**src/rtl/mem_port_arbiter.sv**
```systemverilog
// ---------------------------------------------------------------------------
// mem_port_arbiter
//
// Shares one single-read / single-write 64-bit word memory between three
// requesters of the cpu core: instruction fetch (read), LSU load (read) and
// LSU store (write). The read port is arbitrated round-robin between fetch
// and load, a read that collides with a same-cycle store to the same word is
// held off for a cycle so it observes the new data, and out-of-range or
// console addresses are decoded so they never touch the memory array.
//
// Ports:
//   clk, rst            clock; synchronous active-low reset
//   if_req_*            fetch read request (valid/addr in, ready out)
//   if_resp_*           fetch read response (valid/data out), 1 cycle later
//   ld_req_*            load read request (valid/addr in, ready out)
//   ld_resp_*           load read response (valid/data out), 1 cycle later
//   st_req_*            store request (valid/addr/data in, ready out)
//   mem_raddr/mem_rdata memory read port, data one cycle after address
//   mem_wen/waddr/wdata memory write port
// ---------------------------------------------------------------------------
module mem_port_arbiter #(
    parameter int unsigned MEM_WORDS    = 2048,
    parameter logic [63:0] CONSOLE_ADDR = 64'hFFFF_FFFF_FFFF_FFFF
) (
    input  logic        clk,
    input  logic        rst,

    input  logic        if_req_valid,
    input  logic [63:0] if_req_addr,
    output logic        if_req_ready,
    output logic        if_resp_valid,
    output logic [63:0] if_resp_data,

    input  logic        ld_req_valid,
    input  logic [63:0] ld_req_addr,
    output logic        ld_req_ready,
    output logic        ld_resp_valid,
    output logic [63:0] ld_resp_data,

    input  logic        st_req_valid,
    input  logic [63:0] st_req_addr,
    input  logic [63:0] st_req_data,
    output logic        st_req_ready,

    output logic [63:0] mem_raddr,
    input  logic [63:0] mem_rdata,
    output logic        mem_wen,
    output logic [63:0] mem_waddr,
    output logic [63:0] mem_wdata
);

    // Identifies which read requester a grant or response belongs to.
    typedef enum logic {
        REQ_FETCH = 1'b0,
        REQ_LOAD  = 1'b1
    } requester_e;

    localparam logic [63:0] MemWordsL = 64'(MEM_WORDS);

    requester_e  rrLast_q, rrLast_d;
    logic        respPending_q, respPending_d;
    requester_e  respOwner_q, respOwner_d;
    logic        respZero_q, respZero_d;

    logic        stAccept;
    logic        stInRange;
    logic        ifBlocked;
    logic        ldBlocked;
    logic        ifCand;
    logic        ldCand;
    logic        grantIf;
    logic        grantLd;
    logic        grantAny;
    logic [63:0] grantAddr;
    logic        grantInRange;
    logic [63:0] respData;

    // Store path. The write port never stalls outside reset, so a store is
    // accepted whenever it is presented. Only real memory words and the
    // console location produce a write strobe; any other address is
    // swallowed so a stray store cannot alias into the array.
    always_comb begin
        st_req_ready = rst;
        stAccept     = st_req_valid & rst;
        stInRange    = (st_req_addr < MemWordsL) || (st_req_addr == CONSOLE_ADDR);
        mem_wen      = stAccept & stInRange;
        mem_waddr    = st_req_addr;
        mem_wdata    = st_req_data;
    end

    // Read arbitration. A read aimed at the word being written this cycle is
    // held back so that, when it retries next cycle, the memory already holds
    // the stored value. Between two eligible readers the one that did not win
    // last time gets the port. Out-of-range reads are still granted (they get
    // a zero response) but the memory sees address 0 so no bogus index is
    // driven into the array.
    always_comb begin
        ifBlocked = stAccept && (st_req_addr == if_req_addr);
        ldBlocked = stAccept && (st_req_addr == ld_req_addr);
        ifCand    = rst & if_req_valid & ~ifBlocked;
        ldCand    = rst & ld_req_valid & ~ldBlocked;

        grantIf = 1'b0;
        grantLd = 1'b0;
        if (ifCand && ldCand) begin
            if (rrLast_q == REQ_LOAD) begin
                grantIf = 1'b1;
            end else begin
                grantLd = 1'b1;
            end
        end else begin
            grantIf = ifCand;
            grantLd = ldCand;
        end

        grantAny     = grantIf | grantLd;
        grantAddr    = grantLd ? ld_req_addr : if_req_addr;
        grantInRange = grantAddr < MemWordsL;
        mem_raddr    = (grantAny && grantInRange) ? grantAddr : 64'd0;
        if_req_ready = grantIf;
        ld_req_ready = grantLd;
    end

    // Next-state for the round-robin pointer and the one-deep response
    // tracker. The tracker remembers who owns the data coming back next
    // cycle and whether that data must be forced to zero because the
    // address never reached the memory.
    always_comb begin
        rrLast_d = rrLast_q;
        if (grantIf) begin
            rrLast_d = REQ_FETCH;
        end else if (grantLd) begin
            rrLast_d = REQ_LOAD;
        end
        respPending_d = grantAny;
        respOwner_d   = grantLd ? REQ_LOAD : REQ_FETCH;
        respZero_d    = grantAny & ~grantInRange;
    end

    // State registers. Reset points the round-robin pointer at load so the
    // first tie after reset goes to fetch, and drops any response in flight.
    always_ff @(posedge clk) begin
        if (!rst) begin
            rrLast_q      <= REQ_LOAD;
            respPending_q <= 1'b0;
            respOwner_q   <= REQ_FETCH;
            respZero_q    <= 1'b0;
        end else begin
            rrLast_q      <= rrLast_d;
            respPending_q <= respPending_d;
            respOwner_q   <= respOwner_d;
            respZero_q    <= respZero_d;
        end
    end

    // Response steering. Data returned by the memory is routed to whoever
    // owned last cycle's grant; the other port and any port without a valid
    // response read as zero. Reset also hides a response that is in flight
    // during the cycle reset is being applied.
    always_comb begin
        respData      = respZero_q ? 64'd0 : mem_rdata;
        if_resp_valid = rst & respPending_q & (respOwner_q == REQ_FETCH);
        ld_resp_valid = rst & respPending_q & (respOwner_q == REQ_LOAD);
        if_resp_data  = if_resp_valid ? respData : 64'd0;
        ld_resp_data  = ld_resp_valid ? respData : 64'd0;
    end

endmodule

```
**config.mk**
```make
export PLATFORM = asap7
export DESIGN_NAME = mem_port_arbiter
export DESIGN_NICKNAME = d
export VERILOG_FILES = /design/src/rtl/mem_port_arbiter.sv
export SDC_FILE = /design/constraint.sdc
export NUM_CORES = 1
export LEC_CHECK = 0
export BUFFER_PORTS_ARGS = -buffer_cell BUFx3_ASAP7_75t_R
export CORE_AREA = 3 3 19.3 19.5
export CORNER = TC
export CTS_CLUSTER_DIAMETER = 15
export DETAILED_ROUTE_END_ITERATION = 8
export DIE_AREA = 0 0 22.3 22.5
export PLACE_DENSITY = 0.6
export SYNTH_ARGS = -nofsm -noshare
export SYNTH_HDL_FRONTEND = slang
export SYNTH_SLANG_ARGS = --single-unit
```
**constraint.sdc**
```tcl
# times in ps, capacitances in fF
create_clock -name clk -period 650 [get_ports clk]
set_clock_uncertainty 15 [all_clocks]
set_input_delay 65 -clock clk [delete_from_list [all_inputs] [get_ports clk]]
set_output_delay 65 -clock clk [all_outputs]
set_load 2 [all_outputs]
```
==> impl_metrics.yaml, run 1 <==
global_route:
  grt.total_usage: 0.1097
  grt_pass1_wl_um: 6337
  grt-ovfl-total: 0
  grt_pass1_vias: 7630
  grt_max_degree: 81
synth:
  synth-seq-area-share: 0.01775
  synthTopCellsByArea: "BUFx2 24%, AND3x1 17%, XOR2x2 17%"
  yosys.area.top_type_share: 0.2386
  synth_cells: 672
  yosys.cell_types.count: 28
  syn_avg_cell_area_um2: 0.09776
  synth_area_um2: 65.70
  synth_seq_cells: 4
  ys_warn_count: 1
  yosysTopAreaCell: "BUFx2"
clocking:
  cts_setup_buffers: 0
  root_buffer: "BUFx4"
  holdBufCountCts: 0
  post_cts_resized: 0
  clk_latency_ps: 45
  cts_buffers: 3
  clock_path_buffers: 2
  cts_num_sinks: 4
  cts.reportedPaths.clkPinSlew_ps: 11
  h-tree-depth: 1
  cts_tree: "done"
critical_path:
  cp.arrival_ps: 440
  critPathKind: "in -> out"
  critPathMaxFanout: 14
  max_stage_delay_ps: 71
  cp_slowest_cell: "OR4x2"
  crit_chain: "BUFx3 > XOR2x2 > OR4x1 > OR5x1 > OR4x1 > OR4x2 > NAND3x2 > NAND2x2 > INVx4 > AO32x2 > BUFx3"
  crit_path_end_kind: "output port"
  worstSetupStartpointType: "primary input"
  cp_data_required_time_ps: 570
  r2r_cells: 4
die:
  dieArea_um2: 501.8
  pin_count: 651
  core-area_um2: 263.3
  rows: 60
  die_y_um: 22.50
  start_util: 0.2495
  die_width_um: 22.30
routing:
  detail-route-antenna-nets: 0
  drc_errors: 0
  wl_m2_um: 1257
  m3_wirelength_um: 1875
  firstDrtPassIters: 5
  drtIter0Drc: 164
  viasPerCell: 7.434
  routed_wl_um: 4949
  wire_per_inst_um: 4.483
  m4WireLength_um: 1318
  vias: 8207
placement:
  dp_hpwl_um: 4538
  dp_cells: 1100
  gp_congestion: 0.6063
  io_buffers: 469
power:
  ir_drop_mv: 0.7886
  combPwrFrac: 0.858
  power_density_nw_per_um2: 1691
  sequentialPowerShare: 0.063
  swShare: 0.4378
  intPower_uw: 92.37
  leakage_nw: 98.25
  p_switching_uw: 72.01
  pwr-share-clk: 0.080
sta:
  grt_setup_unrepaired: "no"
  worst_slew_pin_slew_ps: 187.1
  period_share: 0.8001
  timing.max_slew.rel_slack: 0.4154
  max_freq_mhz: 1923
  drv_slew: 0
  finalSetupViolations: 0
  hold_violations: 0
  fin_crit_ps: 520.0
  fin_setup_tns_ps: 0
final_layout:
  final_common_cell: "BUFx3"
  fillCellCount: 1371
  final_util: 0.3695
  register_area_um2: 1.196
  mostFrequentLayoutCells: "471 x BUFx3, 130 x AND3x1, 68 x XOR2x2, 53 x OR4x1, 53 x TIELOx1"
  layout.nets: 1310
  multi_input_area_um2: 46.19
  drive_above_1_share: 0.5884
  syn_to_final_growth_pct: 48.09
  instances_no_fill: 1104
  n_antenna_cell: 0
min_path:
  hold_path_depth: 3
  hold_class: "in -> reg"
status:
  outcome: "completed"
run:
  maxCapViolations: 0
[per-stage QoR]
step	setup WS (ps)	hold slack (ps)	total power, mW	cell area (µm²)
6_report	130.0	42.73	0.1645	97.29
5_1_grt	126.5	45.07	0.1700	97.29
4_1_cts	138.4	42.33	0.1636	97.29
3_5_place_dp	139.3	59.64	0.1502	96.91
3_3_place_gp	141.1	59.11	0.1504	96.91
2_1_floorplan	213.5	56.32	0.09291	67.97
[synthesized netlist by cell type (all sizes together)]
master	count
NAND3	1
AO22	15
INV	53
AND2	1
NOR2	3
OA211	3
OR3	2
BUF	216
AO21	4
XNOR2	16
OR4	54
AO222	2
OAI22	20
AND5	11
XOR2	68
TIELO	1
AND4	22
OR5	23
DFFHQN	4
AO221	6
AO32	11
AND3	130
NAND2	6
[power by group through the flow]
stage	Clock (mW)	Combinational [mW]	Sequential [mW]
6_report	0.0131	0.141	0.0103
5_1_grt	0.0137	0.146	0.0104
3_3_place_gp	0	0.140	0.0105
4_1_cts	0.0133	0.140	0.0103
3_5_place_dp	0	0.140	0.0104
2_1_floorplan	0	0.0845	0.00843
[kinds of logic after synthesis]
kind of cell,Yosys count,synth area share
compound gates,61,0.1249
other cells,1,0.0006658
buf+inv,269,0.2785
xor+xnor,84,0.2051
simple gates,253,0.3731
flops,4,0.01775
[state kept, by name, summed over array words and instances, names as in the netlist]
register and cells:
respOwner_q 1, respPending_q 1, rrLast_q 1, respZero_q 1
[worst max-delay path: cells and delay by family]
kind                      cells  cell delay, ps
buffers and inverters         3              60
xor gates and xnor gates      1              32
AOI/OAI and AO/OA             1              31
and+or+nand+nor               6             243
[final timing paths]
| check | slack (ps) | startpoint | to |
|---|---|---|---|
| worst min-delay path | 43 | rst | rrLast_q$_SDFFE_PN1P_ |
| worst min register to register | 61 | rrLast_q$_SDFFE_PN1P_ | rrLast_q$_SDFFE_PN1P_ |
| worst max register to register | 463 | rrLast_q$_SDFFE_PN1P_ | respZero_q$_SDFF_PN0_ |
| worst max-delay path | 130 | st_req_addr[16] | mem_raddr[3] |
[metal layers]
| metal | global-route usage | vias up | share of wire |
|---|---|---|---|
| M5 | 0.05231 | 64 | 0.089 |
| M3 | 0.1861 | 953 | 0.38 |
| M1 | - | 2841 | - |
| M4 | 0.1450 | 273 | 0.27 |
| M7 | 0 | - | 0 |
| M6 | 0.01227 | 2 | 0.011 |
| M2 | 0.1609 | 4074 | 0.25 |
[area by class of cell]
class | count | area share
inverter | 53 | 0.02428
multi-input combinational | 398 | 0.4747
sequential | 4 | 0.01229
timing repair buffer | 472 | 0.4250
tap | 120 | 0.03597
clock buffer | 4 | 0.003896
tie | 53 | 0.02383
No activity file was read; power rests on OpenSTA's default activity.
==> run 2: changes to the inputs <==
- ABC_AREA: not set -> 1
- CORE_AREA: 3 3 19.3 19.5 -> 3 3 19 19.2
- DIE_AREA: 0 0 22.3 22.5 -> 0 0 22 22.2
- PLACE_DENSITY: 0.6 -> 0.69
- clock period: 650 -> 480 ps (I/O delays scaled with it)
==> impl_metrics.yaml, run 2 <==
critical_path:
  max_stage_delay_ps: 67
  crit_path_end_kind: "output port"
  startpoint: "st_req_addr[36]"
  cp.arrival_ps: 383
  critical_path.most_common_cell: "NOR2x1"
  r2r_start: "rrLast_q$_SDFFE_PN1P_"
  cp_data_required_time_ps: 417
  crit_chain: "BUFx3 > XNOR2x2 > NAND2x1 > NOR2x1 > NAND2x1 > NOR2x1 > NAND3x1 > OAI21x1 > NOR2x1 > OAI21x1 > NAND3x2 > NOR2x1 > BUFx3"
  critPathKind: "in -> out"
  worstReg2RegEnd: "rrLast_q$_SDFFE_PN1P_"
  rrSetupSlack_ps: 276
  crit_end: "mem_raddr[0]"
  worstSetupStartpointType: "primary input"
  critPathMaxFanout: 11
  cp_slowest_cell: "NAND3x2"
  r2r_cells: 4
clocking:
  cts_setup_buffers: 0
  holdBufCountCts: 0
  root_buffer: "BUFx4"
  post_cts_resized: 0
  cts.reportedPaths.clkPinSlew_ps: 10
  clock_path_buffers: 2
  cts_num_sinks: 4
  cts_tree: "done"
  h-tree-depth: 1
  cts_buffers: 3
  clk_latency_ps: 44
sta:
  max_freq_mhz: 2240
  whs_ps: 33.08
  fin_setup_tns_ps: 0
  fin_crit_ps: 446.4
  finalSetupViolations: 0
  period_share: 0.9300
  worst_slew_pin_slew_ps: 170.1
  drv_slew: 0
  timing.max_slew.rel_slack: 0.4683
  hold_violations: 0
  grt_setup_unrepaired: "no"
synth:
  yosys.cell_types.count: 28
  synth.most_common_cell: "BUFx2"
  async_reset_ff_frac: 0
  yosys.area.top_type_share: 0.1854
  synthTopCellsByArea: "BUFx2 19%, AND3x1 14%, XOR2x2 13%"
  syn_avg_cell_area_um2: 0.1020
  synth-main-ff-cell: "DFFHQNx1"
  ys_warn_count: 1
  synth_seq_cells: 4
  synth_area_um2: 82.55
  synth_cells: 809
  synth-seq-area-share: 0.01413
  yosysTopAreaCell: "BUFx2"
  ys_top_cells_by_count: "210 x BUFx2, 134 x AND3x1, 88 x NOR2x1"
power:
  ir_drop_mv: 0.9250
  sequentialPowerShare: 0.052
  combPwrFrac: 0.883
  intPower_uw: 147.7
  p_switching_uw: 121.8
  power_density_nw_per_um2: 2352
  total_power_uw: 269.6
  leakage_nw: 110.0
  pwr-share-clk: 0.066
  swShare: 0.4517
status:
  outcome: "completed"
die:
  rows: 59
  core-area_um2: 253.8
  die_y_um: 22.20
  pin_count: 651
  die_width_um: 22
  start_util: 0.3253
  dieArea_um2: 488.4
placement:
  io_buffers: 469
  placed_area_um2: 114.2
  gp_congestion: 0.5912
  dp_hpwl_um: 4099
routing:
  firstDrtPassIters: 4
  routed_wl_um: 4414
  viasPerCell: 6.601
  drtIter0Drc: 97
  vias: 8225
  drc_errors: 0
  wire_per_inst_um: 3.543
  detail-route-antenna-nets: 0
final_layout:
  finalInstanceArea_um2: 114.6
  final_common_cell: "BUFx3"
  syn_to_final_growth_pct: 38.86
  n_antenna_cell: 0
  layout.nets: 1454
  drive_above_1_share: 0.5550
  mostFrequentLayoutCells: "476 x BUFx3, 134 x AND3x1, 88 x NOR2x1, 65 x XOR2x2, 55 x NAND2x1"
global_route:
  grt.total_usage: 0.1009
  grt_max_degree: 66
  grt_pass1_vias: 7667
  grt_pass1_wl_um: 5767
  grt-ovfl-total: 0
min_path:
  hold_class: "in -> reg"
  min-delay-start: "rst"
run:
  maxCapViolations: 0
## run 2: changes by cell type after synthesis, moves of 15 or more
cell,before,now
OR5x1,23,7
AOI21x1,0,25
AO22x1,15,0
XOR2x1,0,27
NOR2x1,3,88
OAI22x1,20,0
NAND2x1,5,55
INVx1,52,31
OR4x1,53,35
XNOR2x2,16,50
## run 2: layer usage
layer | routed length (µm) | up-vias | part of all wire | track usage
M1 | - | 3039 | - | -
M2 | 1197 | 4055 | 0.27 | 0.1578
M3 | 1586 | 788 | 0.36 | 0.1650
M4 | 1151 | 261 | 0.26 | 0.1293
M5 | 417 | 78 | 0.094 | 0.04728
M6 | 60 | 4 | 0.014 | 0.01428
M7 | 1 | - | 0.00023 | 0
## run 2: worst min path at each step
stage	slack [ps]	cells after the start	end
2_1_floorplan	57	2	rrLast_q$_SDFFE_PN1P_
3_3_place_gp	67	2	respOwner_q$_SDFF_PN0_
3_5_place_dp	66	2	respOwner_q$_SDFF_PN0_
4_1_cts	33	3	rrLast_q$_SDFFE_PN1P_
5_1_grt	36	3	rrLast_q$_SDFFE_PN1P_
6_report	33	3	rrLast_q$_SDFFE_PN1P_
## run 2: stage by stage
stage | setup slack [ps] | utilization | instances
final | 33.59 | 0.4517 | 1246
after global routing | 18.71 | 0.4517 | 1246
after CTS | 33.75 | 0.4517 | 1246
after detailed placement | 33.82 | 0.4502 | 1242
after global placement | 38.33 | 0.4502 | 1242
after floorplan | 125.4 | - | 861
## run 2: power groups by stage
stage          Clock (mW)  Sequential (mW)  Combinational [mW]
2_1_floorplan           0           0.0113               0.160
3_5_place_dp            0           0.0141               0.237
5_1_grt            0.0187           0.0142               0.248
6_report           0.0177           0.0139               0.238
3_3_place_gp            0           0.0141               0.237
4_1_cts            0.0180           0.0139               0.237
## run 2: logic make-up (layout without fill, tap and decap cells)
family | Yosys count | in the layout | share of synthesized area
XOR/XNOR | 146 | 146 | 0.2891
other | 1 | 53 | 0.0005298
buffers and inverters | 246 | 513 | 0.2091
AO/OA/AOI/OAI | 29 | 29 | 0.04080
flip-flops | 4 | 4 | 0.01413
AND/OR/NAND/NOR | 383 | 383 | 0.4463
## run 2: final cells by class
cell class	instances	area, µm²
fill	1351	139.1
tap	118	3.441
tie	53	2.318
clock buffer	4	0.3791
multi-input combinational	558	64.08
timing repair buffer	477	41.79
sequential	4	1.196
inverter	32	1.429
## run 2: worst max-delay path: cells and delay by family
kind / cells / cell delay, ps
buffers and inverters: 2 / 46
AND/OR/NAND/NOR: 8 / 202
AO/OA/AOI/OAI: 2 / 41
XOR/XNOR: 1 / 39
==> run 3: changes to the inputs <==
- CELL_PAD_IN_SITES_DETAIL_PLACEMENT: not set -> 0
- CELL_PAD_IN_SITES_GLOBAL_PLACEMENT: not set -> 1
- CORE_AREA: 3 3 19 19.2 -> not set
- CORE_MARGIN: not set -> 3
- CORE_UTILIZATION: not set -> 26
- DIE_AREA: 0 0 22 22.2 -> not set
- PLACE_DENSITY: 0.69 -> 0.82
==> impl_metrics.yaml, run 3 (synthesized netlist as in run 2, its figures left out) <==
clocking:
  h-tree-depth: 1
  post_cts_resized: 0
  cts_setup_buffers: 0
  cts_num_sinks: 4
  cts_buffers: 3
  clk_latency_ps: 45
  cts.reportedPaths.clkPinSlew_ps: 11
  clock_path_buffers: 2
  root_buffer: "BUFx4"
  cts_tree: "done"
  holdBufCountCts: 0
critical_path:
  cp_slowest_cell: "NAND3x2"
  worstSetupStartpointType: "primary input"
  cp.arrival_ps: 388
  critPathKind: "in -> out"
  crit_path_end_kind: "output port"
  cp_data_required_time_ps: 417
  critPathMaxFanout: 11
  max_stage_delay_ps: 66
  crit_chain: "BUFx3 > XNOR2x2 > NAND2x1 > NOR2x1 > NAND2x1 > NOR2x1 > NAND3x1 > OAI21x1 > NOR2x1 > OAI21x1 > NAND3x2 > NOR2x1 > BUFx3"
  critical_path.most_common_cell: "NOR2x1"
status:
  outcome: "completed"
die:
  die_y_um: 23.82
  dieArea_um2: 567.3
  rows: 65
  pin_count: 651
  start_util: 0.2648
  core-area_um2: 311.8
  die_width_um: 23.82
global_route:
  grt_pass1_wl_um: 5905
  grt-ovfl-total: 0
  grt.total_usage: 0.08904
  grt_pass1_vias: 7872
  grt_max_degree: 103
power:
  power_density_nw_per_um2: 2351
  total_power_uw: 270.6
  ir_drop_mv: 0.8894
  leakage_nw: 110.3
final_layout:
  instances_no_fill: 1258
  final_common_cell: "BUFx3"
  drive_above_1_share: 0.5550
  syn_to_final_growth_pct: 39.42
  fillCellCount: 1592
  mostFrequentLayoutCells: "475 x BUFx3, 134 x AND3x1, 88 x NOR2x1, 65 x XOR2x2, 55 x NAND2x1"
  n_antenna_cell: 0
  finalInstanceArea_um2: 115.1
  layout.nets: 1454
  final_util: 0.3691
routing:
  m3_wirelength_um: 1616
  wire_per_inst_um: 3.605
  wl_m2_um: 1277
  viasPerCell: 6.727
  vias: 8463
  drtIter0Drc: 221
  m4WireLength_um: 1091
  drc_errors: 0
  detail-route-antenna-nets: 0
  firstDrtPassIters: 4
  routed_wl_um: 4535
placement:
  io_buffers: 469
  placed_area_um2: 114.7
  place_ws_ps: 30.54
  dp_hpwl_um: 4201
  dp_cells: 1254
  gp_congestion: 0.5850
min_path:
  hold_class: "in -> reg"
sta:
  period_share: 0.9403
  worst_slew_pin_slew_ps: 169.7
  hold_violations: 0
  max_freq_mhz: 2216
  drv_slew: 0
  worst_slack_ps: 28.67
  whs_ps: 32.99
  finalSetupViolations: 0
  grt_setup_unrepaired: "no"
  timing.max_slew.rel_slack: 0.4695
  fin_crit_ps: 451.3
  fin_setup_tns_ps: 0
run:
  maxCapViolations: 0
## run 3: changes by cell type in the layout (fill, tap and decap cells not counted)
cell / before / now
BUFx10: 0 / 1
BUFx3: 476 / 475
## run 3: final cells by class
| class | count | area [µm²] | share of cell area |
|---|---|---|---|
| Multi-Input combinational cell | 558 | 64.08 | 0.5567 |
| Timing Repair Buffer | 477 | 41.90 | 0.3641 |
| Tap cell | 130 | 3.791 | 0.03294 |
| Tie cell | 53 | 2.318 | 0.02014 |
| Inverter | 32 | 1.429 | 0.01241 |
| Sequential cell | 4 | 1.196 | 0.01039 |
| Clock buffer | 4 | 0.3791 | 0.003294 |
## run 3: path summary, 6_finish.rpt
kind	slack (ps)	end	startpoint	cells past startpoint
worst max-delay path	29	mem_raddr[0]	st_req_addr[56]	13
worst min-delay path	33	rrLast_q$_SDFFE_PN1P_	rst	3
worst max register to register	272	rrLast_q$_SDFFE_PN1P_	rrLast_q$_SDFFE_PN1P_	4
worst min register to register	69	respOwner_q$_SDFF_PN0_	rrLast_q$_SDFFE_PN1P_	2
## run 3: where the power goes
| group | leakage [nW] | total, mW | switching [mW] | internal, mW |
|---|---|---|---|---|
| clock network | 0.426 | 0.0180 | 0.00485 | 0.0131 |
| registers | 1.02 | 0.0128 | 0.00195 | 0.0109 |
| logic | 109 | 0.240 | 0.116 | 0.124 |
| total | 110 | 0.271 | 0.123 | 0.148 |
## run 3: worst max-delay path, delay by kind of cell
family                 cells  cell delay, ps
AND/OR/NAND/NOR            8             201
buffers and inverters      2              46
AO/OA/AOI/OAI              2              42
XOR/XNOR                   1              41
## run 3: layer usage
layer / up-vias / GRT usage / share of wire
M5: 72 / 0.05068 / 0.11
M6: 2 / 0.01068 / 0.011
M7: - / 0 / 0
M2: 4225 / 0.1444 / 0.28
M3: 858 / 0.1428 / 0.36
M1: 3039 / - / -
M4: 267 / 0.1041 / 0.24
